==> src/rtl/dcsformer_driver.sv <==
// Streaming initiator for the DCSformer sparse-attention core: holds the input matrix
// and weight vector, streams them to the core, and collects the result words.
module dcsformer_driver #(
    parameter int ROWS    = 8,
    parameter int COLS    = 16,
    parameter int DW      = 8,
    parameter int OW      = 32,
    parameter int TIMEOUT = 1023
) (
    input  logic                    clk,
    input  logic                    rst,
    input  logic                    cfg_we,
    input  logic [7:0]              cfg_addr,
    input  logic [DW-1:0]           cfg_wdata,
    input  logic                    start,
    output logic                    busy,
    output logic                    done,
    output logic                    err,
    input  logic [$clog2(ROWS)-1:0] res_idx,
    output logic [OW-1:0]           res_data,
    output logic                    i_valid,
    output logic [DW-1:0]           i_data,
    output logic                    w_valid,
    output logic [DW-1:0]           w_data,
    input  logic                    w_ready,
    input  logic                    o_valid,
    input  logic [OW-1:0]           o_data
);

    localparam int NMAT = ROWS * COLS;
    localparam int BW   = $clog2(NMAT);
    localparam int RW   = $clog2(ROWS);
    localparam int TW   = $clog2(TIMEOUT + 1);

    localparam logic [8:0]    MAT_END   = 9'(NMAT);
    localparam logic [8:0]    W_END     = 9'(NMAT + ROWS);
    localparam logic [BW-1:0] BEAT_LAST = BW'(NMAT - 1);
    localparam logic [RW-1:0] ROW_LAST  = RW'(ROWS - 1);
    localparam logic [TW-1:0] TMO_MAX   = TW'(TIMEOUT);

    localparam logic [2:0] ST_IDLE   = 3'd0;
    localparam logic [2:0] ST_SEND_I = 3'd1;
    localparam logic [2:0] ST_WAIT_W = 3'd2;
    localparam logic [2:0] ST_SEND_W = 3'd3;
    localparam logic [2:0] ST_RECV   = 3'd4;
    localparam logic [2:0] ST_FIN    = 3'd5;
    localparam logic [2:0] ST_ABORT  = 3'd6;

    logic [2:0]    state_q, state_d;
    logic [BW-1:0] beat_q, beat_d;
    logic [TW-1:0] tmo_q, tmo_d;
    logic [RW-1:0] res_n_q, res_n_d;
    logic          w_pend_q, w_pend_d;
    logic          err_q, err_d;

    logic [DW-1:0] matrix_q [NMAT];
    logic [DW-1:0] matrix_d [NMAT];
    logic [DW-1:0] weight_q [ROWS];
    logic [DW-1:0] weight_d [ROWS];
    logic [OW-1:0] result_q [ROWS];
    logic [OW-1:0] result_d [ROWS];

    logic          busy_q, busy_d;
    logic          done_q, done_d;
    logic          i_valid_q, i_valid_d;
    logic [DW-1:0] i_data_q, i_data_d;
    logic          w_valid_q, w_valid_d;
    logic [DW-1:0] w_data_q, w_data_d;

    logic [RW-1:0] w_sel;
    assign w_sel = RW'(cfg_addr - 8'(NMAT));

    // NOTE: every variable gets a default at the top of the block so no path leaves
    // it unassigned; a missing default in always_comb infers a latch.
    always_comb begin
        state_d  = state_q;
        beat_d   = beat_q;
        tmo_d    = tmo_q;
        res_n_d  = res_n_q;
        w_pend_d = w_pend_q;
        err_d    = err_q;
        matrix_d = matrix_q;
        weight_d = weight_q;
        result_d = result_q;

        case (state_q)
            ST_IDLE: begin
                // The write is folded in before start so a same-cycle start sees the new byte.
                if (cfg_we) begin
                    if ({1'b0, cfg_addr} < MAT_END) begin
                        matrix_d[cfg_addr[BW-1:0]] = cfg_wdata;
                    end else if ({1'b0, cfg_addr} < W_END) begin
                        weight_d[w_sel] = cfg_wdata;
                    end
                end
                if (start) begin
                    state_d  = ST_SEND_I;
                    beat_d   = '0;
                    tmo_d    = '0;
                    res_n_d  = '0;
                    w_pend_d = 1'b0;
                    err_d    = 1'b0;
                end
            end
            ST_SEND_I: begin
                if (w_ready) begin
                    w_pend_d = 1'b1;
                end
                if (beat_q == BEAT_LAST) begin
                    state_d = ST_WAIT_W;
                    beat_d  = '0;
                    tmo_d   = '0;
                end else begin
                    beat_d = beat_q + BW'(1);
                end
            end
            ST_WAIT_W: begin
                if (w_ready || w_pend_q) begin
                    state_d  = ST_SEND_W;
                    w_pend_d = 1'b0;
                end else if (tmo_q >= TMO_MAX) begin
                    state_d = ST_ABORT;
                    err_d   = 1'b1;
                end else begin
                    tmo_d = tmo_q + TW'(1);
                end
            end
            ST_SEND_W: begin
                if (beat_q[RW-1:0] == ROW_LAST) begin
                    state_d = ST_RECV;
                    beat_d  = '0;
                    tmo_d   = '0;
                end else begin
                    beat_d = beat_q + BW'(1);
                end
            end
            ST_RECV: begin
                if (o_valid) begin
                    result_d[res_n_q] = o_data;
                    tmo_d             = '0;
                    if (res_n_q == ROW_LAST) begin
                        state_d = ST_FIN;
                    end else begin
                        res_n_d = res_n_q + RW'(1);
                    end
                end else if (tmo_q >= TMO_MAX) begin
                    state_d = ST_ABORT;
                    err_d   = 1'b1;
                end else begin
                    tmo_d = tmo_q + TW'(1);
                end
            end
            ST_FIN, ST_ABORT: begin
                state_d = ST_IDLE;
            end
            default: begin
                state_d = ST_IDLE;
            end
        endcase
    end

    // Stream outputs are computed from the next state so they leave a flop aligned with it.
    always_comb begin
        busy_d    = (state_d != ST_IDLE);
        done_d    = (state_d == ST_FIN) || (state_d == ST_ABORT);
        i_valid_d = (state_d == ST_SEND_I);
        i_data_d  = i_valid_d ? matrix_d[beat_d] : '0;
        w_valid_d = (state_d == ST_SEND_W);
        w_data_d  = w_valid_d ? weight_d[beat_d[RW-1:0]] : '0;
    end

    // NOTE: sequential state uses non-blocking assignments only, so every flop samples
    // pre-edge values regardless of block ordering.
    always_ff @(posedge clk or posedge rst) begin
        if (rst) begin
            state_q   <= ST_IDLE;
            beat_q    <= '0;
            tmo_q     <= '0;
            res_n_q   <= '0;
            w_pend_q  <= 1'b0;
            err_q     <= 1'b0;
            busy_q    <= 1'b0;
            done_q    <= 1'b0;
            i_valid_q <= 1'b0;
            i_data_q  <= '0;
            w_valid_q <= 1'b0;
            w_data_q  <= '0;
        end else begin
            state_q   <= state_d;
            beat_q    <= beat_d;
            tmo_q     <= tmo_d;
            res_n_q   <= res_n_d;
            w_pend_q  <= w_pend_d;
            err_q     <= err_d;
            busy_q    <= busy_d;
            done_q    <= done_d;
            i_valid_q <= i_valid_d;
            i_data_q  <= i_data_d;
            w_valid_q <= w_valid_d;
            w_data_q  <= w_data_d;
        end
    end

    // NOTE: the buffers are flop arrays with a reset because their contents are
    // observable (streamed or read back) right after reset and must read as zero.
    always_ff @(posedge clk or posedge rst) begin
        if (rst) begin
            matrix_q <= '{default: '0};
            weight_q <= '{default: '0};
            result_q <= '{default: '0};
        end else begin
            matrix_q <= matrix_d;
            weight_q <= weight_d;
            result_q <= result_d;
        end
    end

    assign busy     = busy_q;
    assign done     = done_q;
    assign err      = err_q;
    assign i_valid  = i_valid_q;
    assign i_data   = i_data_q;
    assign w_valid  = w_valid_q;
    assign w_data   = w_data_q;
    assign res_data = result_q[res_idx];

endmodule

==> config.mk <==
export PLATFORM = asap7
export DESIGN_NAME = dcsformer_driver
export DESIGN_NICKNAME = d
export VERILOG_FILES = /design/src/rtl/dcsformer_driver.sv
export SDC_FILE = /design/constraint.sdc
export NUM_CORES = 2
export LEC_CHECK = 0
export BUFFER_PORTS_ARGS = -buffer_cell BUFx2_ASAP7_75t_R
export CORE_MARGIN = 1
export CORE_UTILIZATION = 30
export CORNER = WC
export CTS_CLUSTER_SIZE = 24
export DETAILED_ROUTE_END_ITERATION = 8
export HOLD_SLACK_MARGIN = 3.0
export PLACE_DENSITY = 0.46
export SYNTH_ARGS = -nofsm -noshare
export SYNTH_HDL_FRONTEND = slang
export SYNTH_SLANG_ARGS = --single-unit
==> constraint.sdc <==
# times in ps, capacitances in fF
create_clock -name clk -period 17230 [get_ports clk]
set_input_delay 2584.5 -clock clk [delete_from_list [all_inputs] [get_ports clk]]
set_output_delay 2584.5 -clock clk [all_outputs]
set_load 0.5 [all_outputs]
* Yosys cells after proc, flatten, opt, wreduce, memory -nomap -nowiden
Index checks and enable logic that the tools add are counted.
** Word-level totals
- Register bits after elaboration :: 1389
- Logic and storage cells :: 272
** Operators by class
- Add/subtract/negate cells :: 4
- Multiplexer cells :: 58
- Bitwise operators :: 6
- Order comparisons :: 12
- Reductions and logical operators :: 16
- Equal/unequal tests :: 20
** Operators by type and width (number)
- $mux 1024 :: 3
- $bwmux 1024 :: 1
- $bwmux 256 :: 1
- $mux 64 :: 4
- $bmux 32 s3 :: 1
- $demux 32 s3 :: 1
- $mux 32 :: 3
- $bwmux 64 :: 1
- $mux 8 :: 8
- $mux 10 :: 6
- $bmux 8 s7 :: 1
- $demux 8 s7 :: 1
- $pmux 10 s5 :: 1
- $mux 3 :: 10
- $bmux 8 s3 :: 1
- $demux 8 s3 :: 1
- $mux 7 :: 3
- $pmux 7 s3 :: 1
- $ne 2x2->1 const B :: 9
- $ge 4x4->1 const B :: 4
- $ge 8x8->1 const B :: 2
- $lt 8x8->1 const B :: 2
- $not 3->4 :: 4
- $not 7->8 :: 2
- other kinds (24) :: 45

* Logic depth before layout (Yosys ltp)
- Word-level depth :: 15
- Gate-level depth with buffers :: 16
- Mapped depth without buffers :: 11

* Worst setup path before layout
Ideal clock, no wire load.
- Path kind :: in2out
- Start point :: in res_idx[0]
- End point :: out res_data[20]
- Arrival time :: 2879.3 ps
- Setup slack :: 11766.2 ps
- Stages on the path :: 7
- Path through :: BUFx2 BUFx2 BUFx2 NAND2x1 OA211x2 OR3x1 OA21x2
** Between the ends
- Cells in the longest elaborated chain, start to end :: 4
** Ends and longest elaborated chain
- start, declared :: line 19 : input logic [$clog2(ROWS)-1:0] res_idx,
- $not 3->4 (implied by the code) :: line 225 : assign res_data = result_q[res_idx];
- $bmux 32 s3 :: line 225
- $mux 32 (implied by the code) (2 in series) :: line 225
- end, declared :: line 20 : output logic [OW-1:0] res_data,
No other way between the ends. The select of a mux whose other input is x is not followed.

* Final worst setup path
- Start point :: in res_idx[1]
- End point :: out res_data[10]
Same word-level chain as after synthesis.

==> summary.md <==
| Metric | Value |
|---|---|
| CP Class | `in -> out` |
| Post-CTS Setup Repair Bufs | `0` |
| Crit path to | `res_data[10]` |
| Largest net degree at the start of global routing | `89` |
| Die X-Extent | `62.43 µm` |
| Synthesized flop and latch total | `about 1400` |
| Cts bufs inserted | `94` |
| Post-route setup slack | `around 12000 ps` |
| Fin cells | `8979` |
| Vias in the first global route | `66170` |
| Core Box Area | `~3600 µm²` |
| Fin crit share | `0.3285` |
| Clock Skew | `14.33 ps` |
| CP startpoint | `res_idx[1]` |
| Synthesized area | `about 1100 µm²` |
| RSZ-0062 raised after global routing | `false` |
| Synth async-reset ratio | `1.000` |
| Power Density | `approximately 180 nW/µm²` |
| Clock Path Buffers | `4` |
| Placement row count | `~220` |
| Layout cell share with drive strength beyond 1 | `0.2309` |
| Xor and xnor area share after synthesis | `0.0005855` |
| Post-synthesis simple-gate area fraction | `0.1936` |
| Via count | `79350` |
| CTS Hold Bufs | `0` |
| Resized Gates After CTS | `0` |
| R2r setup slk | `around 16000 ps` |
| Reg2reg end | `i_data[0]` |
| Flop pwr share | `0.336` |
| Worst-path maximum fanout | `42` |
| Final Hold Viols | `0` |
| Final global-route overflow total | `0` |
| Top FF cell, synth | `DFFASRHQNx1` |
| Top-Level Pins | `110` |
| Worst skew pair latency | `169 ps` |
| Pre-CTS setup slack | `11561 ps` |
| Pre-antenna DRT Iters | `6` |
| DRT iter0 DRCs | `roughly 1900` |
| Clk pwr share | `0.359` |
| Sw frac | `0.3298` |
| Crit end category | `output port` |
| Placed Cells | `between 8000 and 9000` |
| Data required time at the worst endpoint | `between 10000 and 15000 ps` |
| Setup TNS | `0 ps` |
| Clock-pin slew on the worst setup and hold paths | `between 20 and 25 ps` |
| CTS tree | `built` |
| Net switching power | `71.67 µW` |
| Via density | `around 8.8` |
| Post-Route WL | `approximately 35000 µm` |
| Routed Antenna Nets | `0` |
| Die Y-Extent | `between 60 and 70 µm` |
| Cell-internal power | `approximately 130 µW` |
| Comb power frac | `0.305` |
| CTS Sinks | `around 1400` |
| Hold/Removal Path Class | `reg -> reg` |
| Slew @ Worst Pin | `between 200 and 300 ps` |
| Fin crit period | `5661 ps` |
| Fmax | `0.1767 GHz` |
| Run status | `finished clean` |
| Startpoint class of the critical path | `input port` |
| DRC | `0` |
| R2r startpoint | `state_q[0]` |
| Placer Congestion | `between 0.5 and 0.6` |
| Layout area overhead | `8.642%` |
| Wire length per cell | `~3.9 µm` |
| N_diodes | `0` |
| Number of port buffers | `between 100 and 150` |
| Sequential cell area fraction in the yosys report | `0.4806` |
| Initial core utilization | `0.3014` |
| Largest family of logic cells by synthesized area | `compound AO/OA/AOI/OAI gates` |
| Synthesized area per cell | `roughly 0.15 µm²` |
| Post-synthesis compound-gate area fraction | `0.2594` |
| Netlist cell types | `54` |
| Die area | `3898 µm²` |
| DP HPWL | `22280 µm` |
| Nets@finish | `between 8000 and 9000` |
| Max Cap Viol | `0` |
| Placed inst area | `around 1100 µm²` |
| Pins Over Slew Limit | `0` |
| Post-synthesis adder-cell area fraction | `0` |
| Leakage | `approximately 12000 nW` |
| All-Layer GR Usage | `0.1037` |
| Htree depth | `3` |
| Clock Root Buffer | `BUFx16f` |
| Synth Instances | `~7300` |
| First-pass GRT wire length | `48390 µm` |
| Hold_ws | `approximately 78 ps` |
| Relative slew slack | `0.08714` |
| Finished layout cell area | `around 1200 µm²` |
| Yosys warning total | `1` |
| Max VDD drop | `between 0.09 and 0.1 mV` |
| R2R depth | `13` |
| Worst EP arrival | `about 3000 ps` |
| Final Setup Violations | `0` |
## power by group through the flow
| stage | sequential (mW) | clock [mW] | combinational, mW |
|---|---|---|---|
| 3_3_place_gp | 0.0744 | 0 | 0.0656 |
| 6_report | 0.0730 | 0.0780 | 0.0663 |
| 3_5_place_dp | 0.0744 | 0 | 0.0655 |
| 2_1_floorplan | 0.0835 | 0 | 0.0489 |
| 4_1_cts | 0.0730 | 0.0788 | 0.0656 |
| 5_1_grt | 0.0731 | 0.0813 | 0.0680 |
## metrics by stage
stage | utilization | power [mW]
after floorplan | - | 0.1324
after global placement | 0.3139 | 0.1399
after detailed placement | 0.3139 | 0.1398
after CTS | 0.3273 | 0.2174
after global routing | 0.3275 | 0.2223
final | 0.3275 | 0.2173
## cells by family (layout without fill, tap and decap cells)
family,count (synthesis),after routing
compound gates,2473,2473
xor+xnor,4,4
buf+inv,1051,706
flops,1389,1389
other cells,1,1389
simple gates,2347,2347
## worst min path at each step
stage                     to  depth (start not counted)  slack (ps)          start
5_1_grt        matrix_q[133]                          1          79  matrix_q[133]
3_5_place_dp   matrix_q[924]                          1          77  matrix_q[924]
2_1_floorplan  matrix_q[956]                          1          75  matrix_q[956]
4_1_cts        matrix_q[924]                          1          78  matrix_q[924]
6_report       matrix_q[133]                          1          78  matrix_q[133]
3_3_place_gp   matrix_q[905]                          1          77  matrix_q[905]
## cells in the mapped netlist, types with 141 or more instances
cell / number / area, µm²
AND2x2: 141 / 12.33
AND3x1: 219 / 19.16
AO21x1: 698 / 61.06
AOI211x1: 153 / 26.77
AOI21x1: 174 / 20.30
BUFx2: 687 / 50.08
DFFASRHQNx1: 1389 / 526.5
INVx1: 249 / 10.89
NAND2x1: 736 / 64.39
NOR2x1: 571 / 49.95
OA211x2: 250 / 29.16
OA21x2: 572 / 58.38
OA22x2: 161 / 23.47
OAI21x1: 169 / 19.71
OR2x2: 207 / 18.11
OR3x1: 243 / 21.26
## critical path, stage by stage
cell     delay [ps]
BUFx5            53
INVx3            94
BUFx2           118
OA211x2          91
OR3x1            46
OA21x2           32
BUFx2            33
## sequential cells by signal, summed over array words and instances (netlist names), 3 cells and up
signal	count
beat_q	7
i_data	8
matrix_q	1024
res_n_q	3
result_q	256
state_q	3
tmo_q	10
w_data	8
weight_q	64
## cells in the final DEF, fill, tap and decap left out, types with 11 or more instances in the layout
| cell type | synthesis | routed |
|---|---|---|
| AND5x1 | 13 | 13 |
| INVx1 | 249 | 235 |
| AND2x4 | 13 | 13 |
| BUFx8 | 0 | 14 |
| AND4x1 | 66 | 66 |
| BUFx5 | 1 | 47 |
| OA21x2 | 572 | 572 |
| OAI22x1 | 100 | 100 |
| NOR2x1 | 571 | 571 |
| AO33x2 | 14 | 14 |
| AO21x1 | 698 | 695 |
| OR3x1 | 243 | 243 |
| OA221x2 | 11 | 11 |
| AO31x2 | 16 | 16 |
| BUFx3 | 93 | 22 |
| OA22x2 | 161 | 161 |
| TIEHIx1 | 1 | 1389 |
| NAND2x1 | 736 | 736 |
| OA33x2 | 21 | 21 |
| AND3x1 | 219 | 219 |
| OR4x1 | 85 | 85 |
| DFFASRHQNx1 | 1389 | 1389 |
| AO32x1 | 30 | 30 |
| BUFx24 | 0 | 87 |
| AOI211x1 | 153 | 153 |
| BUFx2 | 687 | 223 |
| INVx2 | 6 | 14 |
| OR2x2 | 207 | 207 |
| AO221x1 | 48 | 48 |
| AOI21x1 | 174 | 174 |
| BUFx10 | 0 | 15 |
| OAI21x1 | 169 | 169 |
| AOI22x1 | 19 | 19 |
| OA211x2 | 250 | 250 |
| BUFx6f | 10 | 22 |
| AO22x1 | 18 | 18 |
| OR5x1 | 28 | 28 |
| AND2x2 | 141 | 141 |
## metal layers
layer	vias up	wire, µm	GRT usage
M3	5040	16940	0.2084
M5	0	860	0.01700
M7	-	0	0
M6	0	0	0
M1	25810	-	-
M4	443	3319	0.02720
M2	48060	13930	0.2546
## layout make-up
class                           count  area, µm²
Sequential cell                  1389      526.5
Tap cell                          671      19.57
Fill cell                       16390       2445
Inverter                          255      11.59
Clock buffer                      142      47.33
Tie cell                         1389      60.75
Timing Repair Buffer              297      26.00
Clock inverter                     12      1.502
Multi-Input combinational cell   4824      497.0
Power figures use the tool's default switching activity.
